File: config.mk
export PLATFORM = asap7
export DESIGN_NAME = cache_page_sequencer_flat
export DESIGN_NICKNAME = d
export VERILOG_FILES = /design/src/rtl/cache_page_sequencer_if.sv /design/src/rtl/cache_page_sequencer.sv /design/src/flat_wrapper.sv
export SDC_FILE = /design/constraint.sdc
export NUM_CORES = 1
export LEC_CHECK = 0
export BUFFER_PORTS_ARGS = -buffer_cell BUFx4_ASAP7_75t_R
export CORE_MARGIN = 2
export CORE_UTILIZATION = 45
export CORNER = WC
export DETAILED_ROUTE_END_ITERATION = 16
export GPL_ROUTABILITY_DRIVEN = 0
export GPL_TIMING_DRIVEN = 0
export PLACE_DENSITY = 0.8
export SKIP_CTS_REPAIR_TIMING = 1
export SYNTH_ARGS = -nofsm -noshare
export SYNTH_HDL_FRONTEND = slang
export SYNTH_SLANG_ARGS = --single-unit
File: constraint.sdc
# times in ps, capacitances in fF
create_clock -name wb_clk_i -period 1802 [get_ports wb_clk_i]
set_clock_uncertainty 10 [all_clocks]
set_input_delay 180.2 -clock wb_clk_i [delete_from_list [all_inputs] [get_ports wb_clk_i]]
set_output_delay 180.2 -clock wb_clk_i [all_outputs]
set_load 2 [all_outputs]
File: src/rtl/cache_page_sequencer_if.sv
// QSPI command/status and SRAM primary-port bundle for the page sequencer.
// master = sequencer side, slave = QSPI device / SRAM side.
interface cache_page_sequencer_if #(
    parameter int ADDRESS_SIZE      = 24,
    parameter int SRAM_ADDRESS_SIZE = 8
);
    logic                         qspi_initialised;
    logic                         qspi_busy;
    logic                         qspi_wordComplete;
    logic [ADDRESS_SIZE-1:0]      qspi_address;
    logic                         qspi_changeAddress;
    logic                         qspi_requestData;
    logic                         qspi_storeData;
    logic                         sram_enable;
    logic                         sram_writeEnable;
    logic [SRAM_ADDRESS_SIZE-1:0] sram_address;
    logic                         sram_busy;

    modport master (
        input  qspi_initialised, qspi_busy, qspi_wordComplete,
        input  sram_busy,
        output qspi_address, qspi_changeAddress,
        output qspi_requestData, qspi_storeData,
        output sram_enable, sram_writeEnable, sram_address
    );

    modport slave (
        output qspi_initialised, qspi_busy, qspi_wordComplete,
        output sram_busy,
        input  qspi_address, qspi_changeAddress,
        input  qspi_requestData, qspi_storeData,
        input  sram_enable, sram_writeEnable, sram_address
    );
endinterface

File: src/rtl/cache_page_sequencer.sv
// Moves whole cache pages between QSPI RAM and the cache SRAM, one word
// at a time. Optional CACHE_SEQUENCER_STATS_EN adds load/flush counters.
module cache_page_sequencer #(
    parameter int ADDRESS_SIZE             = 24,
    parameter int PAGE_INDEX_ADDRESS_SIZE  = 3,
    parameter int PAGE_DATA_ADDRESS_SIZE   = 5,
    parameter int PAGE_NUMBER_ADDRESS_SIZE =
        ADDRESS_SIZE - PAGE_DATA_ADDRESS_SIZE - 2,
    localparam int PAGE_COUNT = 1 << PAGE_INDEX_ADDRESS_SIZE
) (
    input  logic wb_clk_i,
    input  logic wb_rst_i,
    input  logic enable,
    input  logic [PAGE_COUNT*PAGE_NUMBER_ADDRESS_SIZE-1:0] pageNumbers,
    input  logic [PAGE_COUNT-1:0]              pageRequestLoad,
    input  logic [PAGE_COUNT-1:0]              pageRequestFlush,
    output logic [PAGE_COUNT-1:0]              pagePending,
    output logic                               busy,
    output logic [PAGE_INDEX_ADDRESS_SIZE-1:0] activePage,
`ifdef CACHE_SEQUENCER_STATS_EN
    output logic [15:0]                        loadCount,
    output logic [15:0]                        flushCount,
`endif
    cache_page_sequencer_if.master             bus
);
    localparam int SA = PAGE_INDEX_ADDRESS_SIZE + PAGE_DATA_ADDRESS_SIZE;

    typedef logic [PAGE_INDEX_ADDRESS_SIZE-1:0] page_t;
    typedef logic [PAGE_DATA_ADDRESS_SIZE-1:0]  word_t;

    typedef enum logic [2:0] {
        IDLE, SETUP, LOAD_REQ, LOAD_WRITE,
        FLUSH_READ, FLUSH_STORE, DONE
    } state_t;

    state_t state_q, state_d;
    logic [PAGE_COUNT-1:0] load_pend_q, load_pend_d;
    logic [PAGE_COUNT-1:0] flush_pend_q, flush_pend_d;
    logic [PAGE_COUNT-1:0] load_clr, flush_clr;
    page_t rr_ptr_q, rr_ptr_d;
    page_t active_q, active_d;
    word_t word_q, word_d;
    logic flush_op_q, flush_op_d;
    logic busy_q, busy_d;
    logic [ADDRESS_SIZE-1:0] addr_q, addr_d;
    logic chg_q, chg_d;
    logic req_q, req_d;
    logic store_q, store_d;
    logic sen_q, sen_d;
    logic swe_q, swe_d;
    logic [SA-1:0] saddr_q, saddr_d;

    logic [PAGE_COUNT-1:0] pending;
    logic run;
    page_t sel_page;
    logic sel_valid;
    word_t word_next;

    assign pending   = load_pend_q | flush_pend_q;
    assign run       = enable && bus.qspi_initialised;
    assign word_next = word_q + 1'b1;

    function automatic logic [ADDRESS_SIZE-1:0] page_base(input page_t p);
        return {pageNumbers[int'(p)*PAGE_NUMBER_ADDRESS_SIZE +:
                            PAGE_NUMBER_ADDRESS_SIZE],
                {PAGE_DATA_ADDRESS_SIZE{1'b0}}, 2'b00};
    endfunction

    // Round-robin pick: first pending page at or after the pointer
    always_comb begin
        sel_page  = rr_ptr_q;
        sel_valid = 1'b0;
        for (int k = 0; k < PAGE_COUNT; k++) begin
            if (!sel_valid && pending[rr_ptr_q + page_t'(k)]) begin
                sel_valid = 1'b1;
                sel_page  = rr_ptr_q + page_t'(k);
            end
        end
    end

    // Transfer FSM next state, registered strobes and pending bookkeeping
    always_comb begin
        state_d   = state_q;
        rr_ptr_d  = rr_ptr_q;
        active_d  = active_q;
        word_d    = word_q;
        flush_op_d = flush_op_q;
        busy_d    = busy_q;
        addr_d    = addr_q;
        chg_d     = 1'b0;
        req_d     = req_q;
        store_d   = store_q;
        sen_d     = sen_q;
        swe_d     = swe_q;
        saddr_d   = saddr_q;
        load_clr  = '0;
        flush_clr = '0;

        unique case (state_q)
            IDLE: begin
                if (run && sel_valid) begin
                    active_d   = sel_page;
                    flush_op_d = flush_pend_q[sel_page];
                    word_d     = '0;
                    busy_d     = 1'b1;
                    addr_d     = page_base(sel_page);
                    state_d    = SETUP;
                end
            end
            SETUP: begin
                addr_d = page_base(active_q);
                if (!bus.qspi_busy) begin
                    chg_d = 1'b1;
                    if (flush_op_q) begin
                        sen_d   = 1'b1;
                        swe_d   = 1'b0;
                        saddr_d = {active_q, word_q};
                        state_d = FLUSH_READ;
                    end else begin
                        state_d = LOAD_REQ;
                    end
                end
            end
            LOAD_REQ: begin
                if (!req_q) begin
                    req_d = 1'b1;
                end else if (bus.qspi_wordComplete) begin
                    req_d   = 1'b0;
                    sen_d   = 1'b1;
                    swe_d   = 1'b1;
                    saddr_d = {active_q, word_q};
                    state_d = LOAD_WRITE;
                end
            end
            LOAD_WRITE: begin
                if (!bus.sram_busy) begin
                    sen_d  = 1'b0;
                    swe_d  = 1'b0;
                    word_d = word_next;
                    if (word_q == '1) begin
                        state_d = DONE;
                    end else begin
                        req_d   = 1'b1;
                        state_d = LOAD_REQ;
                    end
                end
            end
            FLUSH_READ: begin
                if (!bus.sram_busy) begin
                    sen_d   = 1'b0;
                    store_d = 1'b1;
                    state_d = FLUSH_STORE;
                end
            end
            FLUSH_STORE: begin
                if (store_q && bus.qspi_wordComplete) begin
                    store_d = 1'b0;
                    word_d  = word_next;
                    if (word_q == '1) begin
                        state_d = DONE;
                    end else begin
                        sen_d   = 1'b1;
                        swe_d   = 1'b0;
                        saddr_d = {active_q, word_next};
                        state_d = FLUSH_READ;
                    end
                end
            end
            DONE: begin
                busy_d   = 1'b0;
                rr_ptr_d = active_q + 1'b1;
                if (flush_op_q) flush_clr[active_q] = 1'b1;
                else            load_clr[active_q]  = 1'b1;
                state_d  = IDLE;
            end
            default: state_d = IDLE;
        endcase

        // Losing enable or the device drops the page; it stays pending
        if (state_q != IDLE && state_q != DONE && !run) begin
            state_d = IDLE;
            busy_d  = 1'b0;
            word_d  = '0;
            chg_d   = 1'b0;
            req_d   = 1'b0;
            store_d = 1'b0;
            sen_d   = 1'b0;
            swe_d   = 1'b0;
        end

        load_pend_d  = (load_pend_q & ~load_clr) | pageRequestLoad;
        flush_pend_d = (flush_pend_q & ~flush_clr) | pageRequestFlush;
    end

    // State and output registers
    always_ff @(posedge wb_clk_i or posedge wb_rst_i) begin
        if (wb_rst_i) begin
            state_q      <= IDLE;
            load_pend_q  <= '0;
            flush_pend_q <= '0;
            rr_ptr_q     <= '0;
            active_q     <= '0;
            word_q       <= '0;
            flush_op_q   <= 1'b0;
            busy_q       <= 1'b0;
            addr_q       <= '0;
            chg_q        <= 1'b0;
            req_q        <= 1'b0;
            store_q      <= 1'b0;
            sen_q        <= 1'b0;
            swe_q        <= 1'b0;
            saddr_q      <= '0;
        end else begin
            state_q      <= state_d;
            load_pend_q  <= load_pend_d;
            flush_pend_q <= flush_pend_d;
            rr_ptr_q     <= rr_ptr_d;
            active_q     <= active_d;
            word_q       <= word_d;
            flush_op_q   <= flush_op_d;
            busy_q       <= busy_d;
            addr_q       <= addr_d;
            chg_q        <= chg_d;
            req_q        <= req_d;
            store_q      <= store_d;
            sen_q        <= sen_d;
            swe_q        <= swe_d;
            saddr_q      <= saddr_d;
        end
    end

`ifdef CACHE_SEQUENCER_STATS_EN
    logic [15:0] load_cnt_q, load_cnt_d;
    logic [15:0] flush_cnt_q, flush_cnt_d;

    // Count finished page operations, saturating
    always_comb begin
        load_cnt_d  = load_cnt_q;
        flush_cnt_d = flush_cnt_q;
        if (state_q != DONE && state_d == DONE) begin
            if (flush_op_q) begin
                if (flush_cnt_q != 16'hFFFF)
                    flush_cnt_d = flush_cnt_q + 16'd1;
            end else begin
                if (load_cnt_q != 16'hFFFF)
                    load_cnt_d = load_cnt_q + 16'd1;
            end
        end
    end

    // Counter registers
    always_ff @(posedge wb_clk_i or posedge wb_rst_i) begin
        if (wb_rst_i) begin
            load_cnt_q  <= '0;
            flush_cnt_q <= '0;
        end else begin
            load_cnt_q  <= load_cnt_d;
            flush_cnt_q <= flush_cnt_d;
        end
    end

    assign loadCount  = load_cnt_q;
    assign flushCount = flush_cnt_q;
`endif

    assign pagePending            = pending;
    assign busy                   = busy_q;
    assign activePage             = active_q;
    assign bus.qspi_address       = addr_q;
    assign bus.qspi_changeAddress = chg_q;
    assign bus.qspi_requestData   = req_q;
    assign bus.qspi_storeData     = store_q;
    assign bus.sram_enable        = sen_q;
    assign bus.sram_writeEnable   = swe_q;
    assign bus.sram_address       = saddr_q;
endmodule
File: src/flat_wrapper.sv
// flat-port wrapper written by rule: the top's interface ports become plain ports
module cache_page_sequencer_flat 
#(
    parameter int ADDRESS_SIZE             = 24,
    parameter int PAGE_INDEX_ADDRESS_SIZE  = 3,
    parameter int PAGE_DATA_ADDRESS_SIZE   = 5,
    parameter int PAGE_NUMBER_ADDRESS_SIZE =
        ADDRESS_SIZE - PAGE_DATA_ADDRESS_SIZE - 2,
    localparam int PAGE_COUNT = 1 << PAGE_INDEX_ADDRESS_SIZE
)
  (wb_clk_i, wb_rst_i, enable, pageNumbers, pageRequestLoad, pageRequestFlush, pagePending, busy, activePage, bus_qspi_initialised, bus_qspi_busy, bus_qspi_wordComplete, bus_sram_busy, bus_qspi_address, bus_qspi_changeAddress, bus_qspi_requestData, bus_qspi_storeData, bus_sram_enable, bus_sram_writeEnable, bus_sram_address);
  cache_page_sequencer_if #(.ADDRESS_SIZE(ADDRESS_SIZE)) bus_i ();
  input  logic wb_clk_i;
  input  logic wb_rst_i;
  input  logic enable;
  input  logic [PAGE_COUNT*PAGE_NUMBER_ADDRESS_SIZE-1:0] pageNumbers;
  input  logic [PAGE_COUNT-1:0] pageRequestLoad;
  input  logic [PAGE_COUNT-1:0] pageRequestFlush;
  output logic [PAGE_COUNT-1:0] pagePending;
  output logic busy;
  output logic [PAGE_INDEX_ADDRESS_SIZE-1:0] activePage;
  input wire logic [$bits(bus_i.qspi_initialised)-1:0] bus_qspi_initialised;
  input wire logic [$bits(bus_i.qspi_busy)-1:0] bus_qspi_busy;
  input wire logic [$bits(bus_i.qspi_wordComplete)-1:0] bus_qspi_wordComplete;
  input wire logic [$bits(bus_i.sram_busy)-1:0] bus_sram_busy;
  output wire logic [$bits(bus_i.qspi_address)-1:0] bus_qspi_address;
  output wire logic [$bits(bus_i.qspi_changeAddress)-1:0] bus_qspi_changeAddress;
  output wire logic [$bits(bus_i.qspi_requestData)-1:0] bus_qspi_requestData;
  output wire logic [$bits(bus_i.qspi_storeData)-1:0] bus_qspi_storeData;
  output wire logic [$bits(bus_i.sram_enable)-1:0] bus_sram_enable;
  output wire logic [$bits(bus_i.sram_writeEnable)-1:0] bus_sram_writeEnable;
  output wire logic [$bits(bus_i.sram_address)-1:0] bus_sram_address;
  assign bus_i.qspi_initialised = bus_qspi_initialised;
  assign bus_i.qspi_busy = bus_qspi_busy;
  assign bus_i.qspi_wordComplete = bus_qspi_wordComplete;
  assign bus_i.sram_busy = bus_sram_busy;
  assign bus_qspi_address = bus_i.qspi_address;
  assign bus_qspi_changeAddress = bus_i.qspi_changeAddress;
  assign bus_qspi_requestData = bus_i.qspi_requestData;
  assign bus_qspi_storeData = bus_i.qspi_storeData;
  assign bus_sram_enable = bus_i.sram_enable;
  assign bus_sram_writeEnable = bus_i.sram_writeEnable;
  assign bus_sram_address = bus_i.sram_address;
  cache_page_sequencer #(.ADDRESS_SIZE(ADDRESS_SIZE), .PAGE_INDEX_ADDRESS_SIZE(PAGE_INDEX_ADDRESS_SIZE), .PAGE_DATA_ADDRESS_SIZE(PAGE_DATA_ADDRESS_SIZE), .PAGE_NUMBER_ADDRESS_SIZE(PAGE_NUMBER_ADDRESS_SIZE)) u_core (.wb_clk_i(wb_clk_i), .wb_rst_i(wb_rst_i), .enable(enable), .pageNumbers(pageNumbers), .pageRequestLoad(pageRequestLoad), .pageRequestFlush(pageRequestFlush), .pagePending(pagePending), .busy(busy), .activePage(activePage), .bus(bus_i));
endmodule
# After elaboration in Yosys (flattened, before gate mapping)
# Cells that the tools add are included.
# word_totals
ff_bits	69
latchBits	0
ram_bits	0
mem_bits_ro	0
in_bits	159
out_inout_bits	49
elab_cells	209
mem_count	0
# classes
add_sub_neg	9
n_mul	2
n_div	0
n_lt_le_gt_ge	11
eq_ne	26
n_shift	2
mux	95
bitwise_logic	7
n_reduce_logical	42
# ops
op	count
variable part select 136 x 32 -> 17 bit	2
two-way mux 8 bit	10
two-way mux 3 bit	17
case mux 24 bit (2 select lines)	1
two-way mux 1 bit	43
< comparator 3 x 4 -> 1 bit, second input constant	10
binary-select mux 1 bit (select 3 bit)	9
two-way mux 24 bit	1
bitwise OR 8 bit	3
case mux 8 bit (3 select lines)	1
two-way mux 5 bit	4
case mux 3 bit (6 select lines)	1
AND 8 bit	2
multiplier 3 x 5 -> 8 bit, second input constant	2
inverter 8 bit	2
AND reduction 8 bit	2
inequality test 3 x 2 -> 1 bit, second input constant	5
case mux 5 bit (3 select lines)	1
nonzero test 3 bit	5
AND reduction 7 bit	2
logical AND 1 bit	13
adder 3 bit, second input constant	4
inequality test 3 x 1 -> 1 bit, second input constant	4
nonzero test 5 bit	2
other kinds (23)	48

# Depth between registers and ports, before layout
# Gate-level depths: netlist of run 1.
# logic_depth
ltp_word	29
ltp_mapped	17
ltp_nobuf	13

# Least setup slack after synthesis of run 1
# No wires, ideal clock.
# synth_timing
kind	register to register
startpoint	reg u_core.rr_ptr_q[0]
endpoint	reg u_core.addr_q[18], in the netlist u_core.bus.qspi_address[18]
setup_ps	10.6
arrival_time_ps	831.0
t_required_ps	1781.4
path_slack_ps	950.4
stages_incl_launch_ff	16
path_buffers	4
period_less_slack_ps	851.6
path_cell_list	DFFASRHQNx1 -> INVx2 -> BUFx2 -> AOI211x1 -> OA21x2 -> AO221x1 -> AOI211x1 -> AND2x4 -> AOI221x1 -> BUFx6f -> BUFx12f -> AO21x1 -> OA211x2 -> OR3x1 -> OA211x2 -> BUFx6f
# synth_via
elab_chain_cells	28
word_cells_on_any_way	59
classes_between	add/sub (7); mul (1); eq/ne (1); shift (1); mux (33); reduce/logical (16)
# synth_lines
element	line	rtl
start, declared	cache_page_sequencer.sv:40	page_t rr_ptr_q, rr_ptr_d;
start signal, assigned	cache_page_sequencer.sv:217	rr_ptr_q <= rr_ptr_d;
parallel branches: the longest is 28 deep, another holds adder 3 x 1 -> 3 bit	n/a	
end signal, assigned	cache_page_sequencer.sv:222	addr_q <= addr_d;
end, declared	cache_page_sequencer.sv:45	logic [ADDRESS_SIZE-1:0] addr_q, addr_d;
# Several ways; the timed one is not identified. The select of a mux whose other input is x is not followed.
# A chain may end at the register's enable or synchronous reset.

# Final worst setup path of run 1
# layout_timing
startpoint	reg u_core.rr_ptr_q[0]
endpoint	reg u_core.addr_q[22], in the netlist u_core.bus.qspi_address[22]
# The elaborated chain is that of the path after synthesis.

==> results by group, run 1 <==
CTS
  • Number of levels the H-tree was split into: 3
  • Clock latency of the later-clocked register in the worst-skew pair: 94 ps
  • Num CTS Buffers: 9
  • Clock Sink Count: 62
  • Clock Pin Slew Worst Setup and Hold Paths: 34 ps
  • Deepest clock path buffer count: 2
  • Root buffer cell: BUFx4
  • CTS tree: built

Timing
  • Achievable clock frequency: 1010 MHz
  • Final worst-path cycle share: 0.548
  • # setup viols final: 0
  • Remaining max-slew budget at the tightest pin: 0.408
  • Actual slew at the worst max-slew pin: 190 ps
  • Final count of hold timing violations: 0
  • Setup repair after global routing missed its margin: false
  • Total negative setup slack: 0 ps
  • Setup WS post-layout: 814 ps
  • Final Max Tran Viols: 0
  • Minimum clock period: 988 ps

Place
  • Half-perimeter wire length of the detailed placement result: 2.95 mm
  • Instance area at placement: 133 um2
  • Count of placed standard cells including taps: 1291
  • IO Port Bufs: 200
  • Setup slack at placement: 834 ps

Power and ir drop
  • Cell area power density: 3740 nW/um2
  • Worst supply voltage drop on vdd: 1.51 mV
  • Cell leakage power: 1540 nW

Finish
  • Most frequent cells in the layout: 209 x BUFx4, 133 x AO21x1, 125 x AND2x2
  • Share of cells above drive strength 1: 0.497
  • P&R area growth vs syn: 27.2%
  • Fin nets: 1349
  • Diodes inserted: 0
  • Util after Layout: 0.584
  • Post-layout instance count excluding filler cells: 1306
  • Leading cell type in the layout, fill and taps excluded: BUFx4
  • Summed area of non-filler cells in the final layout: 135 um2

Route
  • Length of routed M4 wiring: 673 um
  • Via-per-instance ratio: 8.01
  • DR pass1 iterations: 5
  • M2 layer wirelength in the final routing: 1.11 mm
  • DR iter-0 viols: 340
  • Routed wire length on M3: 1.64 mm
  • Post-route DRC violation count: 0
  • Via Count: 10455
  • Total Routed Length: 3.68 mm
  • Number of nets with antenna violations after routing: 0
  • Post-detailed-route wirelength per cell: 2.82 um

Worst setup path
  • Worst setup path class: flip-flop to flip-flop
  • Highest fanout seen on the critical path: 10
  • Crit path DAT: 1048 ps
  • Required time at the endpoint of the critical path: 1862 ps
  • Crit path capture type: flip-flop
  • Crit path launch type: flip-flop

Global routing
  • Global-route wire length before repair: 5.35 mm
  • Overall overflow remaining after global route: 0
  • Number of global-route vias before repair: 9517
  • Total routing usage reported by global routing: 0.115
  • Largest net degree at the start of global routing: 28

Synthesis
  • Commonest register cell after synthesis: DFFASRHQNx1
  • Ys Warns: 1
  • Post-synthesis area per instance: 0.116 um2
  • Synthesized instance count: 910
  • Number of distinct library cell variants in the gate-level netlist after synthesis: 39
  • Number of synthesized register bits: 62
  • Async set-reset flop share out of synthesis: 1.00
  • Seq/Total Area, Yosys: 0.222
  • Cell area after synthesis: 106 um2

Run
  • Max-Cap Viols: 0

Floorplan
  • Horizontal die dimension: 19.3 um
  • Number of ports placed on the die boundary: 208
  • Floorplan die area: 374 um2
  • Core Box Area: 231 um2
  • Starting density of the core: 0.459
  • Die Ht: 19.3 um
  • Cell row count: 56

Worst hold path
  • Classification of the worst-slack hold path: flip-flop to flip-flop

Run status
  • Status: finished clean
## cell usage after synthesis (19+ instances only)
cell,n,share of area
DFFASRHQNx1,62,0.22
AOI21x1,32,0.035
BUFx2,70,0.048
AND2x2,125,0.10
OA211x2,50,0.055
OAI21x1,19,0.021
INVx1,66,0.027
OA21x2,37,0.036
AO21x1,133,0.11
NAND2x1,41,0.034
NOR2x1,22,0.018
AND3x1,24,0.020
AO221x1,35,0.048
OR3x1,42,0.035
OR2x2,39,0.032
## layer usage
metal / vias up / track usage / share of wire
M1: 3753 / - / -
M2: 5427 / 0.238 / 0.30
M3: 1076 / 0.222 / 0.45
M4: 197 / 0.0609 / 0.18
M5: 2 / 0.0457 / 0.071
M6: 0 / 0 / 0
M7: - / 0 / 0
## final timing paths
check | from | to | slack (ps) | cells after the start
worst max-delay path | u_core.rr_ptr_q[0] | u_core.bus.qspi_address[22] | 814 | 16
worst min-delay path | u_core.bus.sram_enable | u_core.bus.sram_enable | 74 | 1
min in group asynchronous | wb_rst_i | u_core.bus.sram_address[2] | 104 | 2
max in group asynchronous | wb_rst_i | u_core.bus.qspi_address[7] | 1576 | 3
worst max register to register | u_core.rr_ptr_q[0] | u_core.bus.qspi_address[22] | 814 | 16
worst min register to register | u_core.bus.sram_enable | u_core.bus.sram_enable | 74 | 1
## flip-flops by register name (all words and copies together), names as in the netlist
signal / cells
u_core.word_q: 5
u_core.bus.sram_address: 8
u_core.bus.sram_enable: 1
u_core.state_q: 3
u_core.rr_ptr_q: 3
u_core.bus.qspi_address: 17
u_core.bus.sram_writeEnable: 1
u_core.activePage: 3
u_core.bus.qspi_storeData: 1
u_core.flush_op_q: 1
u_core.flush_pend_q: 8
u_core.load_pend_q: 8
u_core.bus.qspi_changeAddress: 1
u_core.busy: 1
u_core.bus.qspi_requestData: 1
## report_power, final
group          total [mW]  internal, mW  switching (mW)  leakage, nW
Clock              0.0247        0.0113          0.0134         28.4
Sequential         0.0531        0.0458         0.00719          156
Combinational       0.426         0.214           0.211         1350
Total               0.504         0.271           0.232         1540
## cell type report
type,count,area (um2)
buffer,88,7.44
clock buffer,11,1.30
clock inverter,4,0.365
fill,1300,96.2
inverter,68,3.03
multi-input combinational,690,72.0
sequential,62,23.5
tap,112,3.27
tie,69,3.02
timing repair buffer,202,21.0
## kinds of logic (layout without fill, tap and decap cells)
| logic type | after synthesis | in the layout | synth area share |
|---|---|---|---|
| compound gates | 356 | 356 | 0.386 |
| xor+xnor | 11 | 11 | 0.0168 |
| buf+inv | 156 | 373 | 0.0985 |
| flops | 62 | 62 | 0.222 |
| other cells | 2 | 69 | 0.000825 |
| simple gates | 323 | 323 | 0.276 |
## critical path, stage by stage (launching register included)
cell         delay [ps]
DFFASRHQNx1         136
INVx2                47
BUFx2                69
AOI211x1             55
OA21x2               60
AO221x1              52
AOI211x1             75
OAI21x1              44
AOI221x1             98
BUFx6f               66
BUFx12f              33
BUFx3                49
AND2x2               42
AOI221x1             17
OR3x1                55
OAI21x1              14
AO21x1               31
## per-stage QoR
stage	total power [mW]	hold slack (ps)
detailed placement	0.473	75.6
floorplan	0.398	70.7
global route	0.519	77.7
finish	0.504	74.0
CTS	0.498	75.3
global placement	0.470	74.3
Note: power is estimated with default switching activity, not from simulation.
==> run 2, diff against run 1 <==
clock period = 940 ps   (was 1802 ps; I/O delays follow)
==> run 2 against run 1 <==
Net effect: largest power group unchanged; final cell count rose by 0.23%; setup slack lost 780 ps; register-to-register slack lost 780 ps.
==> results by group, run 2 (same netlist as run 1, synthesis figures left out) <==
Run status
  • Status: finished clean

Finish
  • Leading cell type in the layout, fill and taps excluded: BUFx4
  • P&R area growth vs syn: 27.6%
  • Diodes inserted: 0
  • Summed area of non-filler cells in the final layout: 135 um2
  • Share of cells above drive strength 1: 0.498
  • Fin nets: 1352
  • Number of flip-flops in the largest register: 17
  • Most frequent cells in the layout: 209 x BUFx4, 133 x AO21x1, 125 x AND2x2

Route
  • Total Routed Length: 3.69 mm
  • Via-per-instance ratio: 7.98
  • DR iter-0 viols: 327
  • Routed wire length on M3: 1.64 mm
  • Length of routed M4 wiring: 653 um
  • M2 layer wirelength in the final routing: 1.12 mm
  • Number of nets with antenna violations after routing: 0
  • Via Count: 10445
  • Post-route DRC violation count: 0
  • Post-detailed-route wirelength per cell: 2.82 um
  • DR pass1 iterations: 4

Timing
  • Final Max Tran Viols: 0
  • Actual slew at the worst max-slew pin: 163 ps
  • Final count of hold timing violations: 0
  • Achievable clock frequency: 1100 MHz
  • Final worst-path cycle share: 0.964
  • Remaining max-slew budget at the tightest pin: 0.490
  • Total negative setup slack: 0 ps
  • # setup viols final: 0
  • Setup repair after global routing missed its margin: false
  • Minimum clock period: 906 ps

Floorplan
  • Horizontal die dimension: 19.3 um
  • Number of ports placed on the die boundary: 208
  • Floorplan die area: 374 um2
  • Starting density of the core: 0.459
  • Die Ht: 19.3 um
  • Core Box Area: 231 um2
  • Cell row count: 56

Place
  • Half-perimeter wire length of the detailed placement result: 2.95 mm
  • Instance area at placement: 133 um2
  • IO Port Bufs: 200

Power and ir drop
  • Overall power of the completed layout: 0.969 mW
  • Cell area power density: 7160 nW/um2
  • Worst supply voltage drop on vdd: 2.90 mV
  • Cell leakage power: 1550 nW

Run
  • Max-Cap Viols: 0

Worst setup path
  • Crit path DAT: 986 ps
  • Crit path launch type: flip-flop
  • Required time at the endpoint of the critical path: 1020 ps
  • Crit path capture type: flip-flop
  • Worst setup path class: flip-flop to flip-flop
  • Highest fanout seen on the critical path: 10

CTS
  • Num CTS Buffers: 9
  • CTS tree: built
  • Deepest clock path buffer count: 2
  • Number of levels the H-tree was split into: 3
  • Clock Pin Slew Worst Setup and Hold Paths: 34 ps
  • Clock Sink Count: 62
  • Root buffer cell: BUFx4
  • Clock latency of the later-clocked register in the worst-skew pair: 94 ps

Global routing
  • Global-route wire length before repair: 5.35 mm
  • Overall overflow remaining after global route: 0
  • Total routing usage reported by global routing: 0.115
  • Largest net degree at the start of global routing: 28
  • Number of global-route vias before repair: 9517

Worst hold path
  • Classification of the worst-slack hold path: input pin to asynchronous set/reset pin
==> run 2: changes by cell type in the layout (fill, tap and decap cells not counted), sizes merged <==
cell and delta:
BUF +3
==> run 2: worst paths after layout <==
check / start / cells after the start / slack [ps] / end
max: u_core.rr_ptr_q[0] / 17 / 34 / u_core.bus.qspi_address[10]
max in group asynchronous: wb_rst_i / 3 / 800 / u_core.bus.qspi_address[7]
min in group wb_clk_i: bus_qspi_busy / 3 / 22 / u_core.bus.qspi_changeAddress
min reg2reg: u_core.bus.sram_enable / 1 / 74 / u_core.bus.sram_enable
min: wb_rst_i / 2 / 18 / u_core.bus.sram_address[2]
max reg2reg: u_core.rr_ptr_q[0] / 17 / 34 / u_core.bus.qspi_address[10]
==> run 2: layer usage <==
layer / GRT usage / up-vias / part of all wire
M7: 0 / - / 0
M6: 0 / 0 / 0.00054
M5: 0.0457 / 4 / 0.073
M4: 0.0609 / 196 / 0.18
M3: 0.222 / 1055 / 0.44
M2: 0.238 / 5431 / 0.30
M1: - / 3759 / -
==> run 2: cell type report <==
cell class	count	area [um2]
inverters	68	3.03
well taps	112	3.27
repair buffers	205	21.4
multi-input cells	690	72.0
fillers	1296	95.8
tie cells	69	3.02
plain buffers	88	7.44
flip-flops and latches	62	23.5
clock buffers	11	1.30
clock inverters	4	0.365
==> run 2: metrics by stage <==
stage	hold WS (ps)	cells	util	worst slack, ps
2_1_floorplan	70.7	977	-	88.4
3_3_place_gp	74.3	1289	0.574	-28.6
3_5_place_dp	75.6	1291	0.576	-27.5
4_1_cts	14.4	1306	0.584	-31.0
5_1_grt	12.7	1309	0.586	12.8
6_report	17.5	1309	0.586	33.6
==> run 2: where the power goes <==
group          leakage [nW]  internal (mW)  switching, mW
Sequential              156         0.0878         0.0128
Clock                  28.4         0.0216         0.0259
Combinational          1370          0.413          0.407
==> run 2: critical path, stage by stage, from the launching register on <==
cell         delay, ps
DFFASRHQNx1         96
BUFx6f              39
INVx2               25
BUFx2               64
AOI211x1            54
OA21x2              60
AO221x1             52
AOI211x1            28
BUFx6f              37
AO21x1              37
AOI211x1            29
AO21x1              49
BUFx3               45
BUFx2               52
AND2x2              63
OR5x1               70
OA211x2             56
BUFx3               29
==> run 3, diff against run 2 <==
ABC_AREA = 1   (was unset)
CTS_CLUSTER_SIZE = 30   (was unset)
PLACE_DENSITY = 0.79   (was 0.8)
REMOVE_ABC_BUFFERS = 1   (was unset)
==> run 3 against run 2 <==
Net effect: via count increased by 7.2%; global-route usage decreased by 1.3 points; core utilization increased by 0.57 points; critical path depth increased by 7; cell area increased by 16%; first-iteration DRC count decreased by 44%; count of clock-buffer cells in the layout increased by 1; worst hold slack got worse by 4.0 ps; highest routed layer is now M5.
==> results by group, run 3 <==
Finish
  • Util after Layout: 0.591
  • Fin nets: 1549
  • Leading cell type in the layout, fill and taps excluded: BUFx4
  • Number of flip-flops in the largest register: 17
  • Most frequent cells in the layout: 209 x BUFx4, 160 x INVx1, 119 x AO21x1
  • Share of cells above drive strength 1: 0.300
  • P&R area growth vs syn: 29.2%
  • Diodes inserted: 0

Synthesis
  • Share of the synthesized netlist area taken by xor and xnor gates: 0.0132
  • Most used standard cell by instance count after synthesis: INVx1
  • Ys Warns: 1
  • Compound-cell area share of the yosys netlist: 0.405
  • Number of distinct library cell variants in the gate-level netlist after synthesis: 35
  • Dominant cells by area after synthesis: DFFASRHQNx1 19%, OAI21x1 11%, AOI21x1 11%, AO21x1 8.6%, NOR2x1 7.5%
  • Main combinational cell family by area after synthesis: compound AO/OA/AOI/OAI gates
  • Adder-cell share of the synthesized area: 0
  • Seq/Total Area, Yosys: 0.194
  • Synth cell count leaders: 165 x INVx1, 119 x AO21x1, 116 x OAI21x1
  • Number of synthesized register bits: 62
  • Leading area contributor after synthesis: DFFASRHQNx1
  • Post-synthesis share of cell area spent on and, or, nand and nor gates: 0.272
  • Commonest register cell after synthesis: DFFASRHQNx1
  • Synthesized instance count: 1099
  • Async set-reset flop share out of synthesis: 1.00
  • Cell area after synthesis: 121 um2
  • Post-synthesis area per instance: 0.110 um2
  • Share of Yosys cell area claimed by the top area cell type: 0.194

Floorplan
  • Starting density of the core: 0.458
  • Core Box Area: 265 um2
  • Floorplan die area: 417 um2
  • Horizontal die dimension: 20.4 um
  • Die Ht: 20.4 um
  • Cell row count: 60
  • Number of ports placed on the die boundary: 208

Place
  • Setup slack at placement: -286 ps
  • IO Port Bufs: 200
  • Half-perimeter wire length of the detailed placement result: 2.95 mm

Worst hold path
  • Classification of the worst-slack hold path: input pin to asynchronous set/reset pin

Timing
  • Final worst-path cycle share: 0.997
  • Achievable clock frequency: 1070 MHz
  • # setup viols final: 0
  • Final Max Tran Viols: 0
  • Final count of hold timing violations: 0
  • Actual slew at the worst max-slew pin: 299 ps
  • Minimum clock period: 937 ps
  • Remaining max-slew budget at the tightest pin: 0.0670
  • Setup WS post-layout: 3.16 ps

Route
  • Via Count: 11192
  • Post-route DRC violation count: 0
  • Total Routed Length: 3.68 mm
  • Number of nets with antenna violations after routing: 0
  • DR pass1 iterations: 4
  • DR iter-0 viols: 184
  • Post-detailed-route wirelength per cell: 2.43 um
  • Via-per-instance ratio: 7.39

CTS
  • Clock latency of the later-clocked register in the worst-skew pair: 94 ps
  • Root buffer cell: BUFx4
  • Number of levels the H-tree was split into: 3
  • CTS tree: built
  • Num CTS Buffers: 9
  • Deepest clock path buffer count: 2
  • Clock Pin Slew Worst Setup and Hold Paths: 34 ps
  • Clock Sink Count: 62

Worst setup path
  • Worst setup path class: flip-flop to flip-flop
  • Worst reg2reg endpoint: u_core.bus.qspi_address[11]
  • Critical Path End: u_core.bus.qspi_address[11]
  • Worst Reg2Reg Path Length in Cells: 24
  • Required time at the endpoint of the critical path: 995 ps
  • Crit path launch type: flip-flop
  • R2R Path Start: u_core.rr_ptr_q[0]
  • Worst Setup SP: u_core.rr_ptr_q[0]
  • Worst R2R Setup Slack: 3 ps
  • Crit path capture type: flip-flop
  • Highest fanout seen on the critical path: 18
  • Crit path DAT: 992 ps

Global routing
  • Total routing usage reported by global routing: 0.103
  • Largest net degree at the start of global routing: 32
  • Number of global-route vias before repair: 10048
  • Overall overflow remaining after global route: 0
  • Global-route wire length before repair: 5.46 mm

Run
  • Max-Cap Viols: 0

Run status
  • Status: finished clean
==> run 3: worst min-delay path by stage <==
stage | slack (ps) | cells after the start | startpoint | to
final | 13 | 2 | wb_rst_i | u_core.load_pend_q[3]
after detailed placement | 77 | 1 | u_core.bus.sram_address[4] | u_core.bus.sram_address[4]
after global routing | 6 | 2 | wb_rst_i | u_core.load_pend_q[3]
after floorplan | 71 | 1 | u_core.bus.sram_address[4] | u_core.bus.sram_address[4]
after global placement | 74 | 1 | u_core.bus.sram_address[4] | u_core.bus.sram_address[4]
after CTS | 13 | 2 | wb_rst_i | u_core.load_pend_q[3]
==> run 3: final cells by class <==
cell class,count,area (um2)
fill,1384,108
clock buffer,12,1.37
clock inverter,4,0.350
inverter,167,8.00
timing repair buffer,296,32.9
tap,120,3.50
tie,69,3.02
multi-input combinational,785,84.1
sequential,62,23.5
==> run 3: worst max-delay path: stages (launching register included) <==
cell and delay, ps:
DFFASRHQNx1 97, BUFx6f 41, BUFx12f 33, CKINVDCx8 19, AOI21x1 31, OAI21x1 30
AOI21x1 35, NOR2x2 39, NAND2x2 37, NOR3x2 36, NAND3x2 45, NOR3x2 37
NAND2x2 29, BUFx6f 37, BUFx6f 38, BUFx6f 37, NAND2x2 20, BUFx12f 34
BUFx12f 38, CKINVDCx10 26, NOR2x1 22, OA21x2 38, NOR2x1 22, OAI21x1 21
NAND2x1 19
==> run 3: logic make-up (layout without fill, tap and decap cells) <==
logic type,Yosys count,count (layout)
AND/OR/NAND/NOR,330,330
AO/OA/AOI/OAI,445,445
XOR/XNOR,10,10
flip-flops,62,62
buffers and inverters,250,479
other,2,69
==> run 3: stage by stage <==
step                instance area, um2  hold WS [ps]  std cells  TNS (ps)
floorplan                          118          70.7       1083    -12822
global placement                   142          74.3       1403    -19819
detailed placement                 150          76.9       1456     -4181
CTS                                152          12.6       1472     -4298
global route                       157          6.46       1515     -24.9
finish                             157          13.5       1515         0
==> run 3: layer usage <==
metal | vias to the layer above | wire [um] | track usage
M5 | 0 | 251 | 0.0448
M6 | 0 | 0 | 0
M1 | 4182 | - | -
M3 | 865 | 1750 | 0.203
M4 | 163 | 515 | 0.0389
M2 | 5982 | 1170 | 0.216
M7 | - | 0 | 0
Power of run 3 is left out: the tool's default activity adds up to more than one toggle a clock period on the data nets, which glitch-free logic cannot reach.
